--- config.mk ---
export PLATFORM = asap7
export DESIGN_NAME = rr_arbiter8
export DESIGN_NICKNAME = d
export VERILOG_FILES = /design/src/rtl/rr_arbiter8.sv
export SDC_FILE = /design/constraint.sdc
export NUM_CORES = 1
export LEC_CHECK = 0
export BUFFER_PORTS_ARGS = -buffer_cell BUFx2_ASAP7_75t_R
export CAP_MARGIN = 5
export CORE_MARGIN = 1.2
export CORE_UTILIZATION = 55
export CORNER = WC
export DETAILED_ROUTE_END_ITERATION = 16
export PLACE_DENSITY = 0.78
export REMOVE_ABC_BUFFERS = 1
export SYNTH_ARGS = -nofsm -noshare
export SYNTH_HDL_FRONTEND = slang
export SYNTH_SLANG_ARGS = --single-unit
--- constraint.sdc ---
# times in ps, capacitances in fF
create_clock -name clk -period 690 [get_ports clk]
set_input_delay 138 -clock clk [delete_from_list [all_inputs] [get_ports clk]]
set_output_delay 138 -clock clk [all_outputs]
set_load 2 [all_outputs]
--- src/rtl/rr_arbiter8.sv ---
// rr_arbiter8 -- round-robin arbiter sharing one decoder slot between 8
// requesters. Grants are registered and held while the owner keeps
// requesting; a waiting requester forces rotation after MAX_HOLD cycles.
//
// Ports:
//   clk        system clock, rising edge
//   rst_n      asynchronous active-low reset
//   req[7:0]   request vector, bit i = requester i
//   gnt[7:0]   one-hot grant, zero when gnt_valid=0
//   gnt_idx    index of current owner, zero when gnt_valid=0
//   gnt_valid  a grant is active (decoder enable)
//   preempt    one-cycle pulse on the first cycle of a forced rotation
//
// state | meaning
// IDLE  | no owner, waiting for any request
// GRANT | gnt_idx owns the slot, hold_cnt counts its tenure
module rr_arbiter8 #(
  parameter int unsigned MAX_HOLD = 16
) (
  input  logic       clk,
  input  logic       rst_n,
  input  logic [7:0] req,
  output logic [7:0] gnt,
  output logic [2:0] gnt_idx,
  output logic       gnt_valid,
  output logic       preempt
);

  typedef enum logic {IDLE, GRANT} state_t;

  // hold_cnt stops here; with preemption disabled it just saturates.
  localparam logic [7:0] HOLD_SAT   = (MAX_HOLD == 0) ? 8'd255 : 8'(MAX_HOLD - 1);
  localparam bit         PREEMPT_EN = (MAX_HOLD != 0);

  state_t     state, state_nx;
  logic [2:0] ptr, ptr_nx;
  logic [7:0] hold_cnt, hold_nx;
  logic [2:0] idx_nx;
  logic       valid_nx;
  logic       preempt_nx;
  logic [7:0] gnt_nx;
  logic [7:0] others;
  logic [2:0] next_ptr;

  // First asserted bit scanning s, s+1, ... wrapping 7->0. Callers only use
  // the result when v is non-zero.
  function automatic logic [2:0] search(input logic [7:0] v, input logic [2:0] s);
    logic [2:0] win;
    logic [2:0] j;
    win = s;
    for (int k = 7; k >= 0; k--) begin
      j = s + 3'(k);
      if (v[j]) win = j;
    end
    return win;
  endfunction

  assign others   = req & ~gnt;
  assign next_ptr = gnt_idx + 3'd1;

  always_comb begin
    state_nx   = state;
    ptr_nx     = ptr;
    hold_nx    = hold_cnt;
    idx_nx     = gnt_idx;
    valid_nx   = gnt_valid;
    preempt_nx = 1'b0;
    case (state)
      IDLE: begin
        if (|req) begin
          idx_nx   = search(req, ptr);
          valid_nx = 1'b1;
          hold_nx  = 8'd0;
          state_nx = GRANT;
        end
      end
      GRANT: begin
        if (!req[gnt_idx]) begin
          // Release wins over a coincident timeout: no preempt pulse.
          ptr_nx  = next_ptr;
          hold_nx = 8'd0;
          if (|others) begin
            idx_nx = search(others, next_ptr);
          end else begin
            idx_nx   = 3'd0;
            valid_nx = 1'b0;
            state_nx = IDLE;
          end
        end else if (PREEMPT_EN && (hold_cnt == HOLD_SAT) && (|others)) begin
          ptr_nx     = next_ptr;
          idx_nx     = search(others, next_ptr);
          hold_nx    = 8'd0;
          preempt_nx = 1'b1;
        end else if (hold_cnt != HOLD_SAT) begin
          hold_nx = hold_cnt + 8'd1;
        end
      end
      default: begin
        state_nx = IDLE;
        idx_nx   = 3'd0;
        valid_nx = 1'b0;
      end
    endcase
    gnt_nx = valid_nx ? (8'd1 << idx_nx) : 8'd0;
  end

  always_ff @(posedge clk or negedge rst_n) begin
    if (!rst_n) begin
      state     <= IDLE;
      ptr       <= 3'd0;
      hold_cnt  <= 8'd0;
      gnt       <= 8'd0;
      gnt_idx   <= 3'd0;
      gnt_valid <= 1'b0;
      preempt   <= 1'b0;
    end else begin
      state     <= state_nx;
      ptr       <= ptr_nx;
      hold_cnt  <= hold_nx;
      gnt       <= gnt_nx;
      gnt_idx   <= idx_nx;
      gnt_valid <= valid_nx;
      preempt   <= preempt_nx;
    end
  end

endmodule
==> results of run 1 <==
==> per-layer routing <==
| layer | wire length, µm | vias to the layer above | GRT usage (%) | part of all wire, % |
|---|---|---|---|---|
| M7 | 0 | - | 0 | 0 |
| M4 | 98 | 24 | 1.361 | 9.3 |
| M2 | 377 | 2151 | 21.32 | 36 |
| M1 | - | 1567 | - | - |
| M3 | 559 | 238 | 20.52 | 53 |
| M5 | 20 | 0 | 1.557 | 1.9 |
| M6 | 0 | 0 | 0 | 0 |
==> cells in the mapped netlist, types with 5 or more instances <==
cell type | count | area, µm²
INVx1 | 43 | 1.881
NAND2x1 | 42 | 3.674
OA211x2 | 37 | 4.316
OR3x1 | 29 | 2.537
AND2x2 | 25 | 2.187
DFFASRHQNx1 | 25 | 9.477
BUFx2 | 24 | 1.750
OA21x2 | 22 | 2.245
AO21x1 | 18 | 1.575
NOR2x1 | 13 | 1.137
OAI21x1 | 13 | 1.516
XNOR2x2 | 11 | 1.764
AND3x1 | 8 | 0.6998
AOI21x1 | 8 | 0.9331
NAND3x1 | 8 | 1.283
OR2x2 | 8 | 0.6998
OR4x1 | 8 | 0.8165
AND4x1 | 7 | 0.7144
NOR3x1 | 6 | 0.9623
AO221x1 | 5 | 0.7290
==> cell type report <==
type	count	area (µm²)	share of cell area, %
multi-input combinational	297	32.60	59.17
timing repair buffer	94	7.640	13.87
tap	66	1.925	3.493
inverter	46	2.056	3.731
clock buffer	3	0.2187	0.3969
clock inverter	1	0.08748	0.1588
tie	25	1.094	1.985
sequential	25	9.477	17.20
==> critical path: stages, from the launching register on <==
cell and delay [ps]:
DFFASRHQNx1 118, BUFx6f 47, BUFx6f 35, INVx2 19, AO21x1 40, AO22x1 47, OR3x1 48, OA211x2 55
AND2x2 33, OA211x2 47, OR5x1 98, NAND2x2 30, AND4x2 53
==> how the worst max path moves through the flow <==
| stage | endpoint | cells past startpoint | start |
|---|---|---|---|
| after global placement | gnt[5] | 12 | req[5] |
| after global routing | gnt[6] | 11 | gnt_idx[0] |
| after floorplan | gnt[6] | 10 | gnt_idx[0] |
| final | gnt[6] | 12 | gnt_idx[0] |
| after detailed placement | gnt[0] | 13 | req[5] |
| after CTS | gnt[6] | 11 | gnt_idx[0] |
==> kinds of logic after synthesis <==
logic type | Yosys count
AO/OA/AOI/OAI | 123
other | 1
buffers and inverters | 72
XOR/XNOR | 14
AND/OR/NAND/NOR | 160
flip-flops | 25
==> cell usage in the layout (no fill, tap or decap), drive strengths merged, types with 12 or more instances in the layout <==
master     instances
DFFASRHQN         25
OA21              22
BUF               97
NAND2             43
INV               47
OR3               29
XNOR2             12
OAI21             13
TIEHI             25
NOR2              13
AND2              25
OA211             37
AO21              18
==> flip-flops by register name, indices dropped and copies added, names as in the netlist <==
register,flops
gnt,8
gnt_idx,3
preempt,1
state,1
gnt_valid,1
hold_cnt,8
ptr,3
==> through the flow <==
step	instances	utilization (%)	setup slack (ps)	instance area [µm²]	TNS, ps
after floorplan	393	-	-174.5	45.17	-1553
after CTS	553	67.22	1.793	54.66	0
after global routing	557	67.76	-11.84	55.10	-57.42
after detailed placement	549	66.85	3.243	54.35	0
final	557	67.76	-2.620	55.10	-3.081
after global placement	549	66.85	7.382	54.35	0
==> timing repair <==
action                                  in CTS  in global routing
resized for setup                            0                  5
endpoints found under the hold margin        0                  0
setup buffers                                0                  3
endpoints found under the setup margin       0                  8
hold buffers                                 0                  0
==> summary.md, run 1 <==
| Metric | Value |
|---|---|
| CTS H-Tree Depth | 1 |
| Critical path arrival | 750 ps |
| Root Driver | BUFx2 |
| Hold Crit Class | in2async |
| First-pass GRT wire length | 1676 µm |
| Setup Viol. Count Final | 2 |
| Wire per inst | ~1.9 µm |
| Reg2Reg Setup Slack | -3 ps |
| CTS sink count | 25 |
| Skew final | just over 9 ps |
| Post-DR vias/cell | 7.145 |
| Min Clock Period, post-route | 692.6 ps |
| Async set or reset register ratio after synthesis | 100.0% |
| Final period util | 100.4% |
| Worst Path Class, Setup | reg2reg |
| Antenna Nets Post-Route | 0 |
| Max Slew Vio Count | 0 |
| Core Area | about 81 µm² |
| DRC viols | 0 |
| Num CTS Buffers | 3 |
| Routability congestion estimate | between 0.6 and 0.7 |
| Syn_area_per_cell | around 0.12 µm² |
| Top_reg_cell synth | DFFASRHQNx1 |
| Synth warnings | 1 |
| Port Buffers | 22 |
| Die area | 133.8 µm² |
| Worst Tran Pin Value | about 170 ps |
| N_diodes | 0 |
| Register area share after synthesis | 20.49% |
| I/O pin count | 23 |
| Reg2Reg Depth | 12 |
| Overall via count from detail_route | about 4000 |
| Number of fill cells | around 460 |
| TritonCTS clock tree | done |
| TritonRoute pass-1 iters | 4 |
| RSZ-0062 raised after global routing | yes |
| R2r startpoint | gnt_idx[0] |
| Unique cell type count in the Yosys netlist | 42 |
| Worst skew pair latency | around 76 ps |
| Post-synthesis simple-gate area fraction | between 30% and 40% |
| Crit. End Element | register |
| Status | finished, violations left |
| Max Buffers Root-to-Sink | 2 |
| Critical-path maximum fanout | 8 |
| Starting Density | between 50% and 60% |
| RR Endpoint | gnt[6] |
| P&R area growth vs syn | 19.14% |
| Post-synthesis compound-gate area fraction | 32.09% |
| Adder-cell area share of the yosys netlist | 0% |
| DP Wirelength | between 800 and 900 µm |
| Critical path startpoint category | register |
| Site row count | 33 |
| Hold_ws | roughly 76 ps |
| Main combinational cell family by area after synthesis | simple AND/OR/NAND/NOR gates |
| Critical Path RT | between 700 and 800 ps |
| Total wire length | approximately 1100 µm |
| Xor/xnor share of the synthesized area | ~5% |
| Total congestion overflow | 0 |
| Setup ws final | -2.620 ps |
| Post-synthesis cell count | 395 |
| Final hold viol count | 0 |
| Die height | roughly 12 µm |
| Number of global-route vias before repair | between 3000 and 4000 |
| Max Fclk | about 1400 MHz |
| Max-cap violations | 0 |
| Relative slew slack | around 48% |
| Mapped cell area | between 40 and 50 µm² |
| Share of cells above drive strength 1 | 44.20% |
| Worst-path clk slew | approximately 67 ps |
| GRT Total Usage | around a tenth |
| Overall die width | ~12 µm |
| Largest net degree at the start of global routing | 26 |
| Yosys reg bits | 25 |
| Nets | 502 |
| Failing checks | setup timing |
| Number of DRC markers in iteration 0 | 96 |
Power of run 1 is not shown: default switching activity piles up to over one toggle a cycle in this logic, so the estimate is an artifact.
==> run 2, diff against run 1 <==
--- a/config.mk
+++ b/config.mk
@@ -10,8 +10,9 @@
 export CORE_MARGIN = 1.2
 export CORE_UTILIZATION = 55
 export CORNER = WC
+export CTS_CLUSTER_SIZE = 24
 export DETAILED_ROUTE_END_ITERATION = 16
-export PLACE_DENSITY = 0.78
+export PLACE_DENSITY = 0.75
 export REMOVE_ABC_BUFFERS = 1
 export SYNTH_ARGS = -nofsm -noshare
 export SYNTH_HDL_FRONTEND = slang
==> constraint.sdc (replaced) <==
# times in ps, capacitances in fF
create_clock -name clk -period 770 [get_ports clk]
set_input_delay 154 -clock clk [delete_from_list [all_inputs] [get_ports clk]]
set_output_delay 154 -clock clk [all_outputs]
set_load 2 [all_outputs]
==> summary.md, run 2 (synthesis gave the netlist of run 1 again) <==
| Metric | Value |
|---|---|
| Status | finished clean |
| Final period util | 96.20% (-4.2 points) |
| Setup Viol. Count Final | 0 (-2) |
| Num CTS Buffers | 3 (unchanged) |
| Worst-path clk slew | 63 ps (-5 ps) |
| N_diodes | 0 (unchanged) |
| Max-cap violations | 0 (unchanged) |
| Critical Path RT | 824 ps (+76 ps) |
| Crit. End Element | register |
| Number of DRC markers in iteration 0 | 129 (+34%) |
| Final hold viol count | 0 (unchanged) |
| WHS Endpoint | hold_cnt[3] |
| I/O pin count | 23 (unchanged) |
| TritonRoute pass-1 iters | 4 (unchanged) |
| Worst Tran Pin Value | 166.0 ps (-0.6603 ps) |
| Most frequent cells in the layout | 43 x INVx1, 42 x NAND2x1, 37 x OA211x2 |
| Worst path slowest cell | DFFASRHQNx1 |
| Post-DR vias/cell | 7.448 (+4.2%) |
| RSZ-0062 raised after global routing | no |
| Routability congestion estimate | 0.6433 (-4.0%) |
| Min Clock Period, post-route | 740.7 ps (+48.13 ps) |
| Max Slew Vio Count | 0 (unchanged) |
| DRC viols | 0 (unchanged) |
| Setup crit start | gnt_idx[0] |
| Worst hold path stage count | 1 |
| TritonCTS clock tree | done |
| Hold Crit Class | reg2reg |
| Skew final | 7.610 ps (-1.579 ps) |
| Relative slew slack | 48.13% (+0.21 points) |
| Worst skew pair latency | 73 ps (-3 ps) |
| Critical-path maximum fanout | 37 (+29) |
| Port Buffers | 22 (unchanged) |
| Biggest regs | gnt: 8 flops, hold_cnt: 8 flops |
| R2r startpoint | gnt_idx[0] |
| Overall via count from detail_route | 3724 (-6.4%) |
| Cell mode on critical path | OA211x2 |
| Crit-path cells | BUFx6f, XNOR2x1, OA211x2, OR3x1, AO21x1, OA211x2, AND2x2, OA211x2, OR5x1, NAND2x2, AND4x2 |
| Max Buffers Root-to-Sink | 2 (unchanged) |
| Total congestion overflow | 0 (unchanged) |
| P&R area growth vs syn | 8.953% |
| Number of global-route vias before repair | 3287 (-11%) |
| Core Area | 81.31 µm² (unchanged) |
| # Post-CTS Setup Buffers | 0 (unchanged) |
| Bufs and invs on worst path | 1 (-2) |
| Critical path arrival | 795 ps (+44 ps) |
| Commonest non-fill, non-tap cell in the layout | INVx1 |
| RR Endpoint | gnt[6] |
| Cts-stage hold buffer count | 0 (unchanged) |
| Post-CTS Resized | 0 (unchanged) |
| CTS H-Tree Depth | 1 (unchanged) |
| Die area | 133.8 µm² (unchanged) |
| CTS sink count | 25 (unchanged) |
| Antenna Nets Post-Route | 0 (unchanged) |
| Share of cells above drive strength 1 | 36.87% (-7.3 points) |
| Hold_ws | 80.94 ps (+4.843 ps) |
| Die height | 11.57 µm (unchanged) |
| Site row count | 33 (unchanged) |
| Overall die width | 11.57 µm (unchanged) |
| DP Wirelength | 779.7 µm (-12%) |
| CP peak stage delay | 116 ps (-2 ps) |
| Number of fill cells | 476 (+2.6%) |
| Max Fclk | 1350 MHz (-6.5%) |
| Delay-heaviest family, CP | simple AND/OR/NAND/NOR gates |
| GRT Total Usage | 8.526% (-0.80 points) |
| Worst Path Class, Setup | reg2reg |
| First-pass GRT wire length | 1537 µm (-8.3%) |
| Wire per inst | 1.912 µm (+0.95%) |
| Hold path start | hold_cnt[3] |
| Largest net degree at the start of global routing | 38 (+46%) |
| Multi-input logic area | 32.54 µm² (-0.18%) |
| Total wire length | 956 µm (-9.4%) |
| Reg2Reg Depth | 11 (-1) |
| Starting Density | 56.88% (unchanged) |
| Register area | 9.477 µm² (unchanged) |
| Nets | 445 (-11%) |
| Root Driver | BUFx2 |
| Critical path startpoint category | register |
| Reg2Reg Setup Slack | 29 ps (+32 ps) |
## run 2: metal layers
metal | global-route usage [%] | wire length (µm) | part of all wire [%]
M4 | 0.7692 | 106 | 11
M7 | 0 | 0 | 0
M5 | 1.496 | 18 | 1.9
M6 | 0 | 0 | 0
M2 | 20.84 | 352 | 37
M3 | 17.93 | 479 | 50
## run 2: how the worst max path moves through the flow
stage / endpoint / slack [ps] / cells after the start
after floorplan: gnt[6] / -94 / 10
after global placement: gnt[5] / 36 / 10
after detailed placement: gnt[6] / 29 / 11
after CTS: gnt[0] / 23 / 11
after global routing: gnt[6] / 14 / 11
final: gnt[6] / 29 / 11
## run 2: layout make-up
cell class	instances	area share, %
Multi-Input combinational cell	297	64.58
Inverter	46	4.080
Tie cell	25	2.170
Clock buffer	4	0.8391
Timing Repair Buffer	37	5.700
Tap cell	66	3.819
Sequential cell	25	18.81
## run 2: per-stage QoR
stage	TNS, ps	instances	setup slack [ps]	utilization, %	area, µm²
floorplan	-535.4	393	-94.49	-	45.17
global placement	0	492	35.51	61.09	49.67
detailed placement	0	492	29.12	61.09	49.67
CTS	0	496	22.68	61.61	50.10
global route	0	500	14.06	61.97	50.39
finish	0	500	29.25	61.97	50.39
Power of run 2 is left out for the same reason.
==> run 3, diff against run 2 <==
--- a/config.mk
+++ b/config.mk
@@ -13,7 +13,6 @@
 export CTS_CLUSTER_SIZE = 24
 export DETAILED_ROUTE_END_ITERATION = 16
 export PLACE_DENSITY = 0.75
-export REMOVE_ABC_BUFFERS = 1
 export SYNTH_ARGS = -nofsm -noshare
 export SYNTH_HDL_FRONTEND = slang
 export SYNTH_SLANG_ARGS = --single-unit
==> summary.md, run 3 (synthesis gave the netlist of run 1 again) <==
| Metric | Value |
|---|---|
| M4 Usage GRT | 0.8580% (+0.089 points) |
| Critical path arrival | 799 ps (+4 ps) |
| DR WL M4 | 88 µm (-17%) |
| DRC viols | 0 (unchanged) |
| Wl on M2 | 362 µm (+2.8%) |
| Hold path start | hold_cnt[3] |
| Max Slew Vio Count | 0 (unchanged) |
| Critical Path RT | 825 ps (about the same) |
| Final period util | 96.56% (+0.36 points) |
| Most frequent cells in the layout | 43 x INVx1, 42 x NAND2x1, 42 x BUFx2 |
| Post-DR vias/cell | 7.541 (+1.2%) |
| Total congestion overflow | 0 (unchanged) |
| Status | finished clean |
| Relative slew slack | 50.10% (+2.0 points) |
| Skew final | 8.142 ps (+0.5324 ps) |
| # Post-CTS Setup Buffers | 0 (unchanged) |
| Cts-stage hold buffer count | 0 (unchanged) |
| Max-cap violations | 0 (unchanged) |
| Multi-input logic area | 32.54 µm² (unchanged) |
| R2r startpoint | gnt_idx[0] |
| Crit path to | gnt[6] |
| Commonest non-fill, non-tap cell in the layout | INVx1 |
| Most Crowded Layer GR | M2 |
| Setup crit start | gnt_idx[0] |
| I/O pin count | 23 (unchanged) |
| Overall via count from detail_route | 3808 (+2.3%) |
| Routability congestion estimate | 0.6081 (-5.5%) |
| CTS H-Tree Depth | 1 (unchanged) |
| Setup Viol. Count Final | 0 (unchanged) |
| Worst Path Class, Setup | reg2reg |
| Reg2Reg Depth | 11 (unchanged) |
| Worst-path clk slew | 62 ps (about the same) |
| Share of cells above drive strength 1 | 37.59% (+0.72 points) |
| Port Buffers | 22 (unchanged) |
| Antenna Nets Post-Route | 0 (unchanged) |
| Post-CTS Resized | 0 (unchanged) |
| Number of DRC markers in iteration 0 | 92 (-29%) |
| Nets | 450 (+1.1%) |
| Critical-path maximum fanout | 35 (-5.4%) |
| Root Driver | BUFx2 |
| Biggest regs | gnt: 8 flops, hold_cnt: 8 flops |
| Hold Crit Class | reg2reg |
| TritonCTS clock tree | done |
| GRT Total Usage | 8.754% (+0.23 points) |
| DP Wirelength | 796.8 µm (+2.2%) |
| Total wire length | 987 µm (+3.2%) |
| Largest net degree at the start of global routing | 36 (-5.3%) |
| Wire per inst | 1.954 µm (+2.2%) |
| RR Endpoint | gnt[6] |
| M3 layer usage reported by global route | 19.54% (+1.6 points) |
| Crit. End Element | register |
| Die height | 11.57 µm (unchanged) |
| Number of global-route vias before repair | 3367 (+2.4%) |
| M2 GRT Util | 20.14% (-0.70 points) |
| Max Fclk | 1345 MHz (-0.37%) |
| First-pass GRT wire length | 1581 µm (+2.9%) |
| Overall die width | 11.57 µm (unchanged) |
| Critical path startpoint category | register |
| Wire length on M3 | 514 µm (+7.3%) |
| Max Buffers Root-to-Sink | 2 (unchanged) |
| Worst skew pair latency | 73 ps (about the same) |
| Min Clock Period, post-route | 743.5 ps (+2.749 ps) |
| TritonRoute pass-1 iters | 4 (unchanged) |
| N_diodes | 0 (unchanged) |
| Reg2Reg Setup Slack | 27 ps (-3 ps) |
| Post-Route Setup TNS | 0 ps (unchanged) |
| Die area | 133.8 µm² (unchanged) |
| Number of fill cells | 490 (+2.9%) |
| Core Area | 81.31 µm² (unchanged) |
| Final hold viol count | 0 (unchanged) |
| Starting Density | 56.88% (unchanged) |
| Worst Tran Pin Value | 159.7 ps (-6.309 ps) |
| RSZ-0062 raised after global routing | no |
| P&R area growth vs syn | 9.583% |
| Num CTS Buffers | 3 (unchanged) |
| CTS sink count | 25 (unchanged) |
| Register area | 9.477 µm² (unchanged) |
| Site row count | 33 (unchanged) |
run 3: critical path, cell delays in order (launching register included):
cell and delay (ps):
DFFASRHQNx1 127, BUFx6f 69, INVx2 47, AO21x1 52, AO22x1 48, OR3x1 47, OA211x2 54, AND2x2 33
OA211x2 48, OR5x1 95, NAND2x2 41, AND4x2 56
run 3: area by class of cell:
type | count | share of cell area (%)
tap | 66 | 3.797
multi-input combinational | 297 | 64.21
inverter | 46 | 4.056
timing repair buffer | 42 | 6.243
clock buffer | 4 | 0.8343
sequential | 25 | 18.70
tie | 25 | 2.158
run 3: layer usage:
| metal | vias to the layer above | share of wire [%] |
|---|---|---|
| M1 | 1464 | - |
| M2 | 2060 | 37 |
| M3 | 250 | 52 |
| M4 | 34 | 8.9 |
| M5 | 0 | 2.1 |
| M6 | 0 | 0 |
| M7 | - | 0 |
run 3: worst min path at each step:
stage,cells after the start,slack (ps),endpoint
after floorplan,1,79,hold_cnt[3]
after global placement,1,82,hold_cnt[3]
after detailed placement,1,84,hold_cnt[3]
after CTS,1,82,hold_cnt[3]
after global routing,1,84,hold_cnt[3]
final,1,82,hold_cnt[3]
run 3: metrics by stage:
step	std cells	hold slack (ps)	setup WS [ps]	cell area (µm²)	utilization, %
after floorplan	419	79.43	42.68	47.30	-
after global placement	501	82.36	37.97	50.26	61.81
after detailed placement	501	84.24	35.42	50.26	61.81
after CTS	505	82.36	34.76	50.68	62.33
after global routing	505	83.79	11.42	50.68	62.33
final	505	82.14	26.50	50.68	62.33
Power of run 3 is left out for the same reason.
